File: src/rtl/fpmul_issue_ctrl.sv
// ----------------------------------------------------------------------------
// fpmul_issue_ctrl
//
// Purpose:
//   Sits in front of a multi-cycle floating-point multiplier (FPMUL). Operand
//   pairs are buffered in a small FIFO, then issued one at a time. For each
//   pair the controller pulses Start, waits a bounded number of cycles for
//   Done, captures the product and flags, and holds them for a downstream
//   consumer using a valid/ready handshake. If Done never arrives, the
//   operation is dropped and a sticky Timeout flag is raised.
//
// Parameters:
//   DEPTH    operand-pair FIFO depth (power of 2, >= 2)
//   TIMEOUT  maximum number of WAIT cycles allowed for Mul_Done (2..31)
//
// Ports:
//   Clk        clock, all state changes on the rising edge
//   Rst        synchronous active-high reset
//   In_Valid   operand pair offered by the producer
//   In_A/In_B  operand pair (32-bit each)
//   In_Ready   FIFO has room for another pair
//   Mul_A/B    operands presented to the multiplier, held until next pop
//   Mul_Start  one-cycle start pulse to the multiplier
//   Mul_Done   multiplier completion strobe
//   Mul_P      multiplier product
//   Mul_Flags  multiplier flags {OF,UF,NaNF,InfF,DNF,ZF}
//   Out_Valid  captured result is available
//   Out_Ready  consumer accepts the result
//   Out_P      captured product
//   Out_Flags  captured flags, same bit order as Mul_Flags
//   Timeout    sticky: some operation received no Mul_Done in time
//   Busy       FSM not idle or FIFO holds pairs
// ----------------------------------------------------------------------------
module fpmul_issue_ctrl #(
    parameter int DEPTH   = 4,
    parameter int TIMEOUT = 16
) (
    input  logic        Clk,
    input  logic        Rst,

    input  logic        In_Valid,
    input  logic [31:0] In_A,
    input  logic [31:0] In_B,
    output logic        In_Ready,

    output logic [31:0] Mul_A,
    output logic [31:0] Mul_B,
    output logic        Mul_Start,
    input  logic        Mul_Done,
    input  logic [31:0] Mul_P,
    input  logic [5:0]  Mul_Flags,

    output logic        Out_Valid,
    input  logic        Out_Ready,
    output logic [31:0] Out_P,
    output logic [5:0]  Out_Flags,

    output logic        Timeout,
    output logic        Busy
);

    localparam int PTR_W = $clog2(DEPTH);
    localparam int CNT_W = PTR_W + 1;

    localparam logic [CNT_W-1:0] DEPTH_CNT = CNT_W'(DEPTH);

    // The wait counter is cleared on entry to WAIT and counts WAIT cycles
    // that saw no Done. When it sits at TIMEOUT-1 with still no Done, this
    // is the TIMEOUT-th empty WAIT cycle and the operation is abandoned.
    localparam logic [4:0] WAIT_LAST = 5'(TIMEOUT - 1);

    typedef enum logic [1:0] {
        S_IDLE,
        S_ISSUE,
        S_WAIT,
        S_OUT
    } state_t;

    state_t state;
    state_t next_state;

    logic [31:0] fifo_a [DEPTH];
    logic [31:0] fifo_b [DEPTH];

    logic [PTR_W-1:0] wr_ptr;
    logic [PTR_W-1:0] rd_ptr;
    logic [CNT_W-1:0] count;
    logic [4:0]       wait_cnt;

    logic fifo_empty;
    logic push;
    logic pop;

    logic start_pulse;
    logic capture;
    logic timeout_hit;
    logic clear_wait;
    logic inc_wait;

    // ------------------------------------------------------------------
    // FIFO status. In_Ready deliberately ignores a pop in the same cycle
    // so that the ready path never depends on FSM decode.
    // ------------------------------------------------------------------
    assign fifo_empty = (count == '0);
    assign In_Ready   = (count < DEPTH_CNT);
    assign push       = In_Valid && In_Ready;

    // ------------------------------------------------------------------
    // FSM state register.
    // ------------------------------------------------------------------
    always_ff @(posedge Clk) begin
        if (Rst) begin
            state <= S_IDLE;
        end else begin
            state <= next_state;
        end
    end

    // ------------------------------------------------------------------
    // FSM next-state and control decode. Mul_Done only matters in WAIT;
    // a Done strobe seen in any other state has no effect.
    // ------------------------------------------------------------------
    always_comb begin
        next_state  = state;
        pop         = 1'b0;
        start_pulse = 1'b0;
        capture     = 1'b0;
        timeout_hit = 1'b0;
        clear_wait  = 1'b0;
        inc_wait    = 1'b0;

        case (state)
            S_IDLE: begin
                if (!fifo_empty) begin
                    pop        = 1'b1;
                    next_state = S_ISSUE;
                end
            end

            S_ISSUE: begin
                start_pulse = 1'b1;
                clear_wait  = 1'b1;
                next_state  = S_WAIT;
            end

            S_WAIT: begin
                if (Mul_Done) begin
                    capture    = 1'b1;
                    next_state = S_OUT;
                end else if (wait_cnt == WAIT_LAST) begin
                    timeout_hit = 1'b1;
                    next_state  = S_IDLE;
                end else begin
                    inc_wait = 1'b1;
                end
            end

            S_OUT: begin
                if (Out_Ready) begin
                    next_state = S_IDLE;
                end
            end

            default: begin
                next_state = S_IDLE;
            end
        endcase
    end

    assign Mul_Start = start_pulse;
    assign Out_Valid = (state == S_OUT);
    assign Busy      = (state != S_IDLE) || !fifo_empty;

    // ------------------------------------------------------------------
    // FIFO storage. Contents need no reset: the occupancy count decides
    // what is valid, and it is cleared by Rst.
    // ------------------------------------------------------------------
    always_ff @(posedge Clk) begin
        if (push) begin
            fifo_a[wr_ptr] <= In_A;
            fifo_b[wr_ptr] <= In_B;
        end
    end

    // ------------------------------------------------------------------
    // FIFO pointers and occupancy. DEPTH is a power of two, so the
    // pointers wrap naturally at their width. A push and pop in the same
    // cycle leave the count unchanged.
    // ------------------------------------------------------------------
    always_ff @(posedge Clk) begin
        if (Rst) begin
            wr_ptr <= '0;
            rd_ptr <= '0;
            count  <= '0;
        end else begin
            if (push) begin
                wr_ptr <= wr_ptr + PTR_W'(1);
            end
            if (pop) begin
                rd_ptr <= rd_ptr + PTR_W'(1);
            end
            case ({push, pop})
                2'b10:   count <= count + CNT_W'(1);
                2'b01:   count <= count - CNT_W'(1);
                default: count <= count;
            endcase
        end
    end

    // ------------------------------------------------------------------
    // Operand registers toward the multiplier. They are loaded only on a
    // pop, so they stay stable for the whole multiply.
    // ------------------------------------------------------------------
    always_ff @(posedge Clk) begin
        if (Rst) begin
            Mul_A <= '0;
            Mul_B <= '0;
        end else if (pop) begin
            Mul_A <= fifo_a[rd_ptr];
            Mul_B <= fifo_b[rd_ptr];
        end
    end

    // ------------------------------------------------------------------
    // Wait counter for the Done timeout.
    // ------------------------------------------------------------------
    always_ff @(posedge Clk) begin
        if (Rst) begin
            wait_cnt <= '0;
        end else if (clear_wait) begin
            wait_cnt <= '0;
        end else if (inc_wait) begin
            wait_cnt <= wait_cnt + 5'd1;
        end
    end

    // ------------------------------------------------------------------
    // Result capture. Only the WAIT-state Done loads these registers, so
    // they hold steady through OUT no matter what the multiplier does.
    // ------------------------------------------------------------------
    always_ff @(posedge Clk) begin
        if (Rst) begin
            Out_P     <= '0;
            Out_Flags <= '0;
        end else if (capture) begin
            Out_P     <= Mul_P;
            Out_Flags <= Mul_Flags;
        end
    end

    // ------------------------------------------------------------------
    // Sticky timeout flag; only Rst clears it.
    // ------------------------------------------------------------------
    always_ff @(posedge Clk) begin
        if (Rst) begin
            Timeout <= 1'b0;
        end else if (timeout_hit) begin
            Timeout <= 1'b1;
        end
    end

endmodule

File: config.mk
export PLATFORM = ihp-sg13g2
export DESIGN_NAME = fpmul_issue_ctrl
export DESIGN_NICKNAME = d
export VERILOG_FILES = /design/src/rtl/fpmul_issue_ctrl.sv
export SDC_FILE = /design/constraint.sdc
export NUM_CORES = 1
export LEC_CHECK = 0
export ABC_AREA = 1
export BUFFER_PORTS_ARGS = -buffer_cell sg13g2_buf_2
export CAP_MARGIN = 20
export CORE_UTILIZATION = 57
export CTS_CLUSTER_SIZE = 5
export DETAILED_ROUTE_END_ITERATION = 8
export PLACE_DENSITY = 0.78
export SYNTH_ARGS = -nofsm -noshare
export SYNTH_HDL_FRONTEND = slang
export SYNTH_SLANG_ARGS = --single-unit
File: constraint.sdc
create_clock -name Clk -period 2.7 [get_ports Clk]
set_input_delay 0.135 -clock Clk [delete_from_list [all_inputs] [get_ports Clk]]
set_output_delay 0.135 -clock Clk [all_outputs]
set_load 0.02 [all_outputs]
==> results of run 1 <==
[power by group through the flow]
stage                     logic [mW]  clock network (mW)  registers (mW)
after floorplan                 2.92                   0            10.5
after global placement          3.65                   0            10.4
after detailed placement        3.78                   0            10.4
after CTS                       3.92                7.22            10.4
after global routing            4.44                7.46            10.5
final                           3.98                7.19            10.4
[layout make-up]
class	count	area, µm²
clock inverter	1	7.26
clock buffer	97	4380
inverter	185	1020
tie	373	2710
sequential	373	18300
fill	2334	13800
timing repair buffer	504	4940
multi-input combinational	1179	10200
[cell families (layout without fill, tap and decap cells)]
| logic type | after synthesis | count (layout) | share of synthesized area (%) |
|---|---|---|---|
| compound gates | 598 | 598 | 17.3 |
| simple gates | 581 | 581 | 14.5 |
| flops | 373 | 373 | 57.2 |
| buf+inv | 323 | 787 | 11.0 |
| other cells | 1 | 373 | 0.0227 |
[metrics by stage]
stage                     instance area [µm²]  setup WS (ns)  std cells  hold WS, ns  power, mW
after detailed placement                35500           1.05       2515        0.262       14.2
after CTS                               41500           1.05       2712     0.000867       21.5
after global placement                  35500           1.16       2515        0.253       14.0
final                                   41500           1.06       2712       0.0259       21.6
after floorplan                         34700           1.79       2248        0.246       13.4
after global routing                    41500          0.920       2712      0.00467       22.4
[flip-flops by register name, indices dropped and copies added, names as in the netlist]
name,flops
Timeout,1
Out_Flags,6
Mul_A,32
Out_P,32
Mul_B,32
fifo_b,128
wr_ptr,2
rd_ptr,2
count,3
fifo_a,128
state,2
wait_cnt,5
[layer usage]
metal | global-route usage [%] | up-vias
Metal5 | 0 | -
Metal3 | 17.0 | 405
Metal1 | - | 7728
Metal2 | 29.5 | 6848
Metal4 | 0.203 | 0
[cell usage in the layout, fill, tap and decap left out, types with 2 or more instances in the layout]
cell type | netlist | layout
a21oi_1 | 111 | 111
a22oi_1 | 64 | 64
and2_1 | 64 | 64
buf_1 | 19 | 191
buf_16 | 17 | 96
buf_2 | 38 | 214
dfrbpq_1 | 373 | 373
dlygate4sd3_1 | 0 | 99
inv_1 | 181 | 181
inv_2 | 2 | 3
inv_4 | 2 | 2
nand2_1 | 337 | 337
nand2_2 | 5 | 5
nand2b_1 | 133 | 133
nand3_1 | 9 | 9
nor2_1 | 20 | 20
nor2_2 | 3 | 3
nor3_1 | 6 | 6
o21ai_1 | 423 | 423
tiehi | 1 | 373
[worst max-delay path by stage]
stage	from	to	slack (ns)	cells after the start
floorplan	count[2]	fifo_a[1][0]	1.79	7
global placement	count[2]	fifo_a[2][8]	1.16	8
detailed placement	count[2]	fifo_a[2][8]	1.05	8
CTS	count[2]	fifo_a[2][8]	1.05	8
global route	count[2]	fifo_a[2][8]	0.92	8
finish	count[2]	fifo_a[2][8]	1.06	8
[worst max-delay path, cell delays in order, from the launching register on]
cell and delay (ns):
dfrbpq_1 0.19, inv_4 0.04, nand2_2 0.09, inv_2 0.07
nand3_1 0.38, buf_1 0.23, buf_1 0.20, buf_1 0.18
o21ai_1 0.12
==> out/metrics.cfg, run 1 <==
[outcome]
outcome = finished, violations left
violations = max-fanout violations

[global_route]
grt_max_degree = 17
grt_pass1_vias = 15000
gr-total-overflow = 0
track_usage_pct = 11.4
antenna_found_initial = 0
grt_pass1_wl_mm = 101

[yosys]
seq_area_frac_synth_pct = 57.2
synthDominantCellAreaShare_pct = 57.2
synth_area_leader_cell = dfrbpq_1
syn-cell-area_um2 = 32000
synthMostInstantiatedCell = o21ai_1
yosys_warnings = 1
synth_area_leaders = dfrbpq_1, o21ai_1, nand2_1, nand2b_1, a21oi_1
synth_seq_cells = 373
ys_top_cells_by_count = o21ai_1, dfrbpq_1, nand2_1
synth_cells = 1876
synth_cell_types = 25
synth_ff_type = dfrbpq_1
syn_avg_cell_area_um2 = 17.0

[place]
io_buffer_count = 213
dpl.hpwl_mm = 45.1
globalplace.congestion = 0.493

[worst_setup_path]
cp-end-kind = flip-flop
r2r_start = count[2]
path_class = reg2reg
reg2reg_depth = 8
path_max_fanout = 8
rr_endpoint = fifo_a[2][8]
cp-start-kind = flip-flop
reg2reg_setup_slack_ns = 1.06
arrival_ns = 1.89
worstPathRequired_ns = 2.96

[route]
avgViaCountPerCell = 5.52
wl_per_cell_um = 23.9
via_count = 15000
wirelength_mm = 64.8
drtAntennaViolNets = 0
drc = 0
dr_wl_metal3_mm = 26.6
wl_metal2_mm = 35.7
highest_layer = Metal4
drt_iter0_markers = 898
dr.pass1.iters = 5
metal4_wirelength_mm = 2.45

[floorplanning]
core.rowCount = 62
fp.dieH_um = 272
core_um2 = 55300
taps = 0
chipWidth_um = 272
start_util_pct = 57.8
ios = 214
die_area_um2 = 73900

[finish]
final_core_util_pct = 75.0
layout.nets = 2815
synthToLayoutAreaGrowth_pct = 29.9
diodes = 0
layout-drive-gt1-share_pct = 12.0

[clock_network]
cts.sinks = 373
cts_setup_buffers = 0
ctsHoldBuffers = 99
cts_buffers = 92
cts-root-buf = buf_8
cts_tree = done
htreeDepth = 4
path_clk_slew_ns = 0.02
clk_path_buf_depth = 3
cts_resized = 0
clk_latency_ns = 0.40

[worst_hold_path]
min_path_cells = 3
min-delay-path-class = in2reg
whs_endpoint = fifo_b[2][21]
min_from = In_B[21]

[timing]
maxSlewHeadroom_pct = 81.9
clock-skew-final_ns = 0.00929
fmax_mhz = 610
finalHoldViolations = 0
rsz0062_at_grt = no
finalSetupTns_ns = 0
finalSetupViolCount = 0
drv_fanout = 1
worstMarginPinSlew_ns = 0.455
period_share_pct = 60.7
finalMaxSlewViolations = 0
period_needed_ns = 1.64

[pwr]
p_leak_nw = 1200
clkPwrFrac_pct = 33.4
peakVddDrop_v = 0.0116
internal-power_mw = 16.6
p_sw_share_pct = 23.1
switchingPower_mw = 4.99
p_per_area_nw_per_um2 = 519
seq_power_share_pct = 48.2
p_comb_share_pct = 18.4

[flow_run]
maxCapViolations = 0

No activity file was read; power rests on OpenSTA's default activity.
==> inputs of run 2 (changes only) <==
- CORE_UTILIZATION: 57 -> 53
- PLACE_DENSITY: 0.78 -> 0.76
- clock period: 2.7 -> 1.5 ns (I/O delays scaled with it)
==> out/metrics.cfg, run 2 (synthesis results as in run 1) <==
[floorplanning]
die_area_um2 = 78700
fp.dieH_um = 281
core_um2 = 59300
core.rowCount = 64
ios = 214
taps = 0
start_util_pct = 53.9
chipWidth_um = 281

[route]
wl_per_cell_um = 23.9
drt_iter0_markers = 861
avgViaCountPerCell = 5.47
dr.pass1.iters = 5
drc = 0
wirelength_mm = 65.6
drtAntennaViolNets = 0
via_count = 15000

[pwr]
clkPwrFrac_pct = 33.2
p_sw_share_pct = 23.1
p_per_area_nw_per_um2 = 930
internal-power_mw = 30.0
p_leak_nw = 1430
switchingPower_mw = 9.03
peakVddDrop_v = 0.0479
finalPower_mw = 39.0
seq_power_share_pct = 48.0
p_comb_share_pct = 18.8

[timing]
clock-skew-final_ns = 0.0104
period_share_pct = 84.8
drv_fanout = 1
finalMaxSlewViolations = 0
rsz0062_at_grt = no
fmax_mhz = 786
finalSetupTns_ns = 0
hold_ws_ns = 0.256
finalSetupViolCount = 0
maxSlewHeadroom_pct = 89.9
fin_ws_ns = 0.228
period_needed_ns = 1.27
worstMarginPinSlew_ns = 0.253
finalHoldViolations = 0

[place]
globalplace.congestion = 0.494
place_ws_ns = 0.227
dpl.hpwl_mm = 45.9
io_buffer_count = 213

[finish]
layout-drive-gt1-share_pct = 12.8
largestRegisters = fifo_a x128, fifo_b x128
final_cell_mix = o21ai_1, dfrbpq_1, tiehi
diodes = 0
synthToLayoutAreaGrowth_pct = 31.2
nFillCells = 2602
layout.nets = 2853
final_common_cell = o21ai_1

[outcome]
outcome = finished, violations left
violations = max-fanout violations

[clock_network]
htreeDepth = 4
cts.sinks = 373
path_clk_slew_ns = 0.02
cts-root-buf = buf_8
clk_path_buf_depth = 3
clk_latency_ns = 0.39
cts_buffers = 92
cts_tree = done

[worst_setup_path]
worstPathRequired_ns = 1.75
path_cells = inv_4 -> nand2_2 -> nor2_2 -> nand2_2 -> buf_1 -> buf_1 -> o21ai_1
cp-start-kind = flip-flop
path_class = reg2reg
cp-end-kind = flip-flop
path_max_fanout = 8
arrival_ns = 1.52
slowest_stage = buf_1
critPathMaxStageDelay_ns = 0.23

[global_route]
gr-total-overflow = 0
metal4_usage_pct = 0.219
track_usage_pct = 10.7
busiest_layer = Metal2
grt_max_degree = 17
metal2_usage_pct = 27.4
grt_use_metal3_pct = 16.3
grt_pass1_wl_mm = 101
antenna_found_initial = 0
grt_pass1_vias = 15100

[worst_hold_path]
min-delay-path-class = in2reg

[flow_run]
maxCapViolations = 0

[run 2: repair_timing]
item / 4_1_cts / 5_1_grt
hold endpoints to repair: 304 / 0
hold buffers: 106 / 0
resized for setup: 0 / 0
setup buffers: 0 / 0
[run 2: power by group through the flow]
stage          logic [mW]  clock network (mW)  registers (mW)
2_1_floorplan        5.25                   0            18.8
3_3_place_gp         6.82                   0            18.7
3_5_place_dp         7.00                   0            18.8
4_1_cts              7.26                13.0            18.7
5_1_grt              8.18                13.4            19.0
6_report             7.33                13.0            18.7
[run 2: path summary, 6_finish.rpt]
kind / start / cells after the start / slack [ns] / to
max: count[2] / 7 / 0.23 / fifo_a[3][18]
min: Mul_P[6] / 4 / 0.26 / Out_P[6]
max reg2reg: count[2] / 7 / 0.23 / fifo_a[3][18]
min reg2reg: wait_cnt[4] / 1 / 0.28 / wait_cnt[3]
[run 2: metal layers]
| layer | vias up | wire [µm] |
|---|---|---|
| Metal1 | 7802 | - |
| Metal2 | 6866 | 35700 |
| Metal3 | 356 | 27800 |
| Metal4 | 8 | 2180 |
| Metal5 | - | 37 |
[run 2: area by class of cell]
class	count	area (µm²)	share of cell area, %
inverter	185	1020	2.43
multi-input combinational	1179	10200	24.3
clock inverter	1	7.26	0.0173
clock buffer	97	4380	10.4
sequential	373	18300	43.5
tie	373	2710	6.45
timing repair buffer	542	5390	12.8
[run 2: per-stage QoR]
stage | std cells | area [µm²] | utilization (%)
floorplan | 2248 | 34700 | -
global placement | 2546 | 35900 | 60.4
detailed placement | 2546 | 35900 | 60.4
CTS | 2750 | 42000 | 70.7
global route | 2750 | 42000 | 70.7
finish | 2750 | 42000 | 70.7
[run 2: worst max-delay path, delay by kind of cell, from the launching register on]
| kind | cells | cell delay (ns) |
|---|---|---|
| flip-flops | 1 | 0.19 |
| AO/OA/AOI/OAI | 1 | 0.12 |
| AND/OR/NAND/NOR | 3 | 0.37 |
| buffers and inverters | 3 | 0.46 |
==> inputs of run 3 (changes only) <==
- clock period: 1.5 -> 1.15 ns (I/O delays scaled with it)
==> out/metrics.cfg, run 3 (synthesis results as in run 1) <==
[route]
drc = 0
drtAntennaViolNets = 0
wirelength_mm = 67.7
wl_per_cell_um = 24.4
dr.pass1.iters = 5
avgViaCountPerCell = 5.51
via_count = 15300
drt_iter0_markers = 1012

[clock_network]
clk_latency_ns = 0.40
clk_path_buf_depth = 3
cts-root-buf = buf_8
htreeDepth = 4
cts.sinks = 373
cts_buffers = 92
cts_tree = done
path_clk_slew_ns = 0.02

[timing]
finalSetupTns_ns = 0
maxSlewHeadroom_pct = 90.6
drv_fanout = 1
finalHoldViolations = 0
period_needed_ns = 1.10
clock-skew-final_ns = 0.00790
fmax_mhz = 909
rsz0062_at_grt = yes
hold_ws_ns = 0.247
finalSetupViolCount = 0
worstMarginPinSlew_ns = 0.235
period_share_pct = 95.6
finalMaxSlewViolations = 0

[worst_hold_path]
min_from = Mul_P[6]
whs_endpoint = Out_P[6]
min-delay-path-class = in2reg
min_path_cells = 4

[global_route]
grt_pass1_vias = 15200
grt_pass1_wl_mm = 103
grt_max_degree = 17
gr-total-overflow = 0
antenna_found_initial = 0
track_usage_pct = 11.0

[place]
dpl.hpwl_mm = 46.3
globalplace.congestion = 0.501
io_buffer_count = 213
placed_area_um2 = 36500

[pwr]
switchingPower_mw = 12.0
p_comb_share_pct = 20.0
internal-power_mw = 39.7
p_leak_nw = 1400
seq_power_share_pct = 47.3
clkPwrFrac_pct = 32.7
p_sw_share_pct = 23.2
peakVddDrop_v = 0.0157
p_per_area_nw_per_um2 = 1210
finalPower_mw = 51.6

[floorplanning]
die_area_um2 = 78700
core.rowCount = 64
chipWidth_um = 281
core_um2 = 59300
ios = 214
start_util_pct = 53.9
fp.dieH_um = 281
taps = 0

[worst_setup_path]
rr_endpoint = fifo_a[2][3]
r2r_start = count[2]
reg2reg_setup_slack_ns = 0.05
path_max_fanout = 8
cp-end-kind = flip-flop
reg2reg_depth = 8
path_class = reg2reg
arrival_ns = 1.36
cp-start-kind = flip-flop
worstPathRequired_ns = 1.41

[finish]
nFillCells = 2568
diodes = 0
largestRegisters = fifo_a x128, fifo_b x128
final_common_cell = o21ai_1
final_core_util_pct = 72.0
multi_input_area_um2 = 10200
final_cell_mix = o21ai_1, tiehi, dfrbpq_1
layout-drive-gt1-share_pct = 15.5
stdcell_area_um2 = 42700
layout.nets = 2883
synthToLayoutAreaGrowth_pct = 33.7
regArea_um2 = 18300

[outcome]
outcome = finished, violations left
violations = max-fanout violations

[flow_run]
maxCapViolations = 0

run 3: cell count changes in the layout (fill, tap and decap cells not counted), moves of 5 or more:
cell / previous run / this run
buf_2: 234 / 264
buf_4: 5 / 22
buf_1: 195 / 156
dfrbpq_2: 0 / 5
dfrbpq_1: 373 / 368
buf_8: 3 / 25
run 3: timing repair:
action	4_1_cts	5_1_grt
pin swaps	0	7
hold buffers	106	0
endpoints found under the hold margin	306	0
setup buffers	0	7
gates resized for setup	5	30
setup endpoints to repair	2	100
run 3: worst max-delay path by stage:
| stage | end | slack [ns] | startpoint |
|---|---|---|---|
| after floorplan | fifo_a[1][0] | 0.24 | count[2] |
| after global placement | Mul_B[28] | 0.03 | rd_ptr[1] |
| after detailed placement | Mul_B[27] | -0.03 | rd_ptr[1] |
| after CTS | fifo_a[2][15] | 0.006 | count[2] |
| after global routing | Out_P[4] | -0.05 | state[1] |
| final | fifo_a[2][3] | 0.05 | count[2] |
run 3: metal layers:
layer   GRT usage (%)  wire length (µm)  vias to the layer above
Metal5              0                28                        -
Metal4          0.443              3030                       10
Metal3           16.5             28100                      442
Metal2           28.1             36500                     7005
Metal1              -                 -                     7858
run 3: per-stage QoR:
stage	cells	worst slack [ns]
floorplan	2248	0.241
global placement	2569	0.0297
detailed placement	2570	-0.0314
CTS	2773	0.00551
global route	2780	-0.0485
finish	2780	0.0504
run 3: final cells by class:
cell class                      count  share of cell area (%)
Inverter                          185                    2.40
Multi-Input combinational cell   1179                    23.9
Clock buffer                       97                    10.2
Clock inverter                      1                  0.0170
Tie cell                          373                    6.33
Sequential cell                   373                    42.8
Timing Repair Buffer              572                    14.4
run 3: critical path: stages, from the launching register on:
cell and delay, ns:
dfrbpq_2 0.19, inv_4 0.04, nand2_2 0.09, inv_4 0.05
nand3_1 0.14, buf_8 0.13, buf_4 0.10, buf_2 0.12
o21ai_1 0.10
run 3: power by group through the flow:
| stage | Sequential (mW) | Combinational [mW] | Clock, mW |
|---|---|---|---|
| 2_1_floorplan | 24.5 | 6.85 | 0 |
| 5_1_grt | 24.7 | 11.4 | 17.5 |
| 4_1_cts | 24.4 | 10.1 | 17.0 |
| 3_3_place_gp | 24.3 | 9.37 | 0 |
| 6_report | 24.4 | 10.3 | 16.9 |
| 3_5_place_dp | 24.5 | 9.67 | 0 |
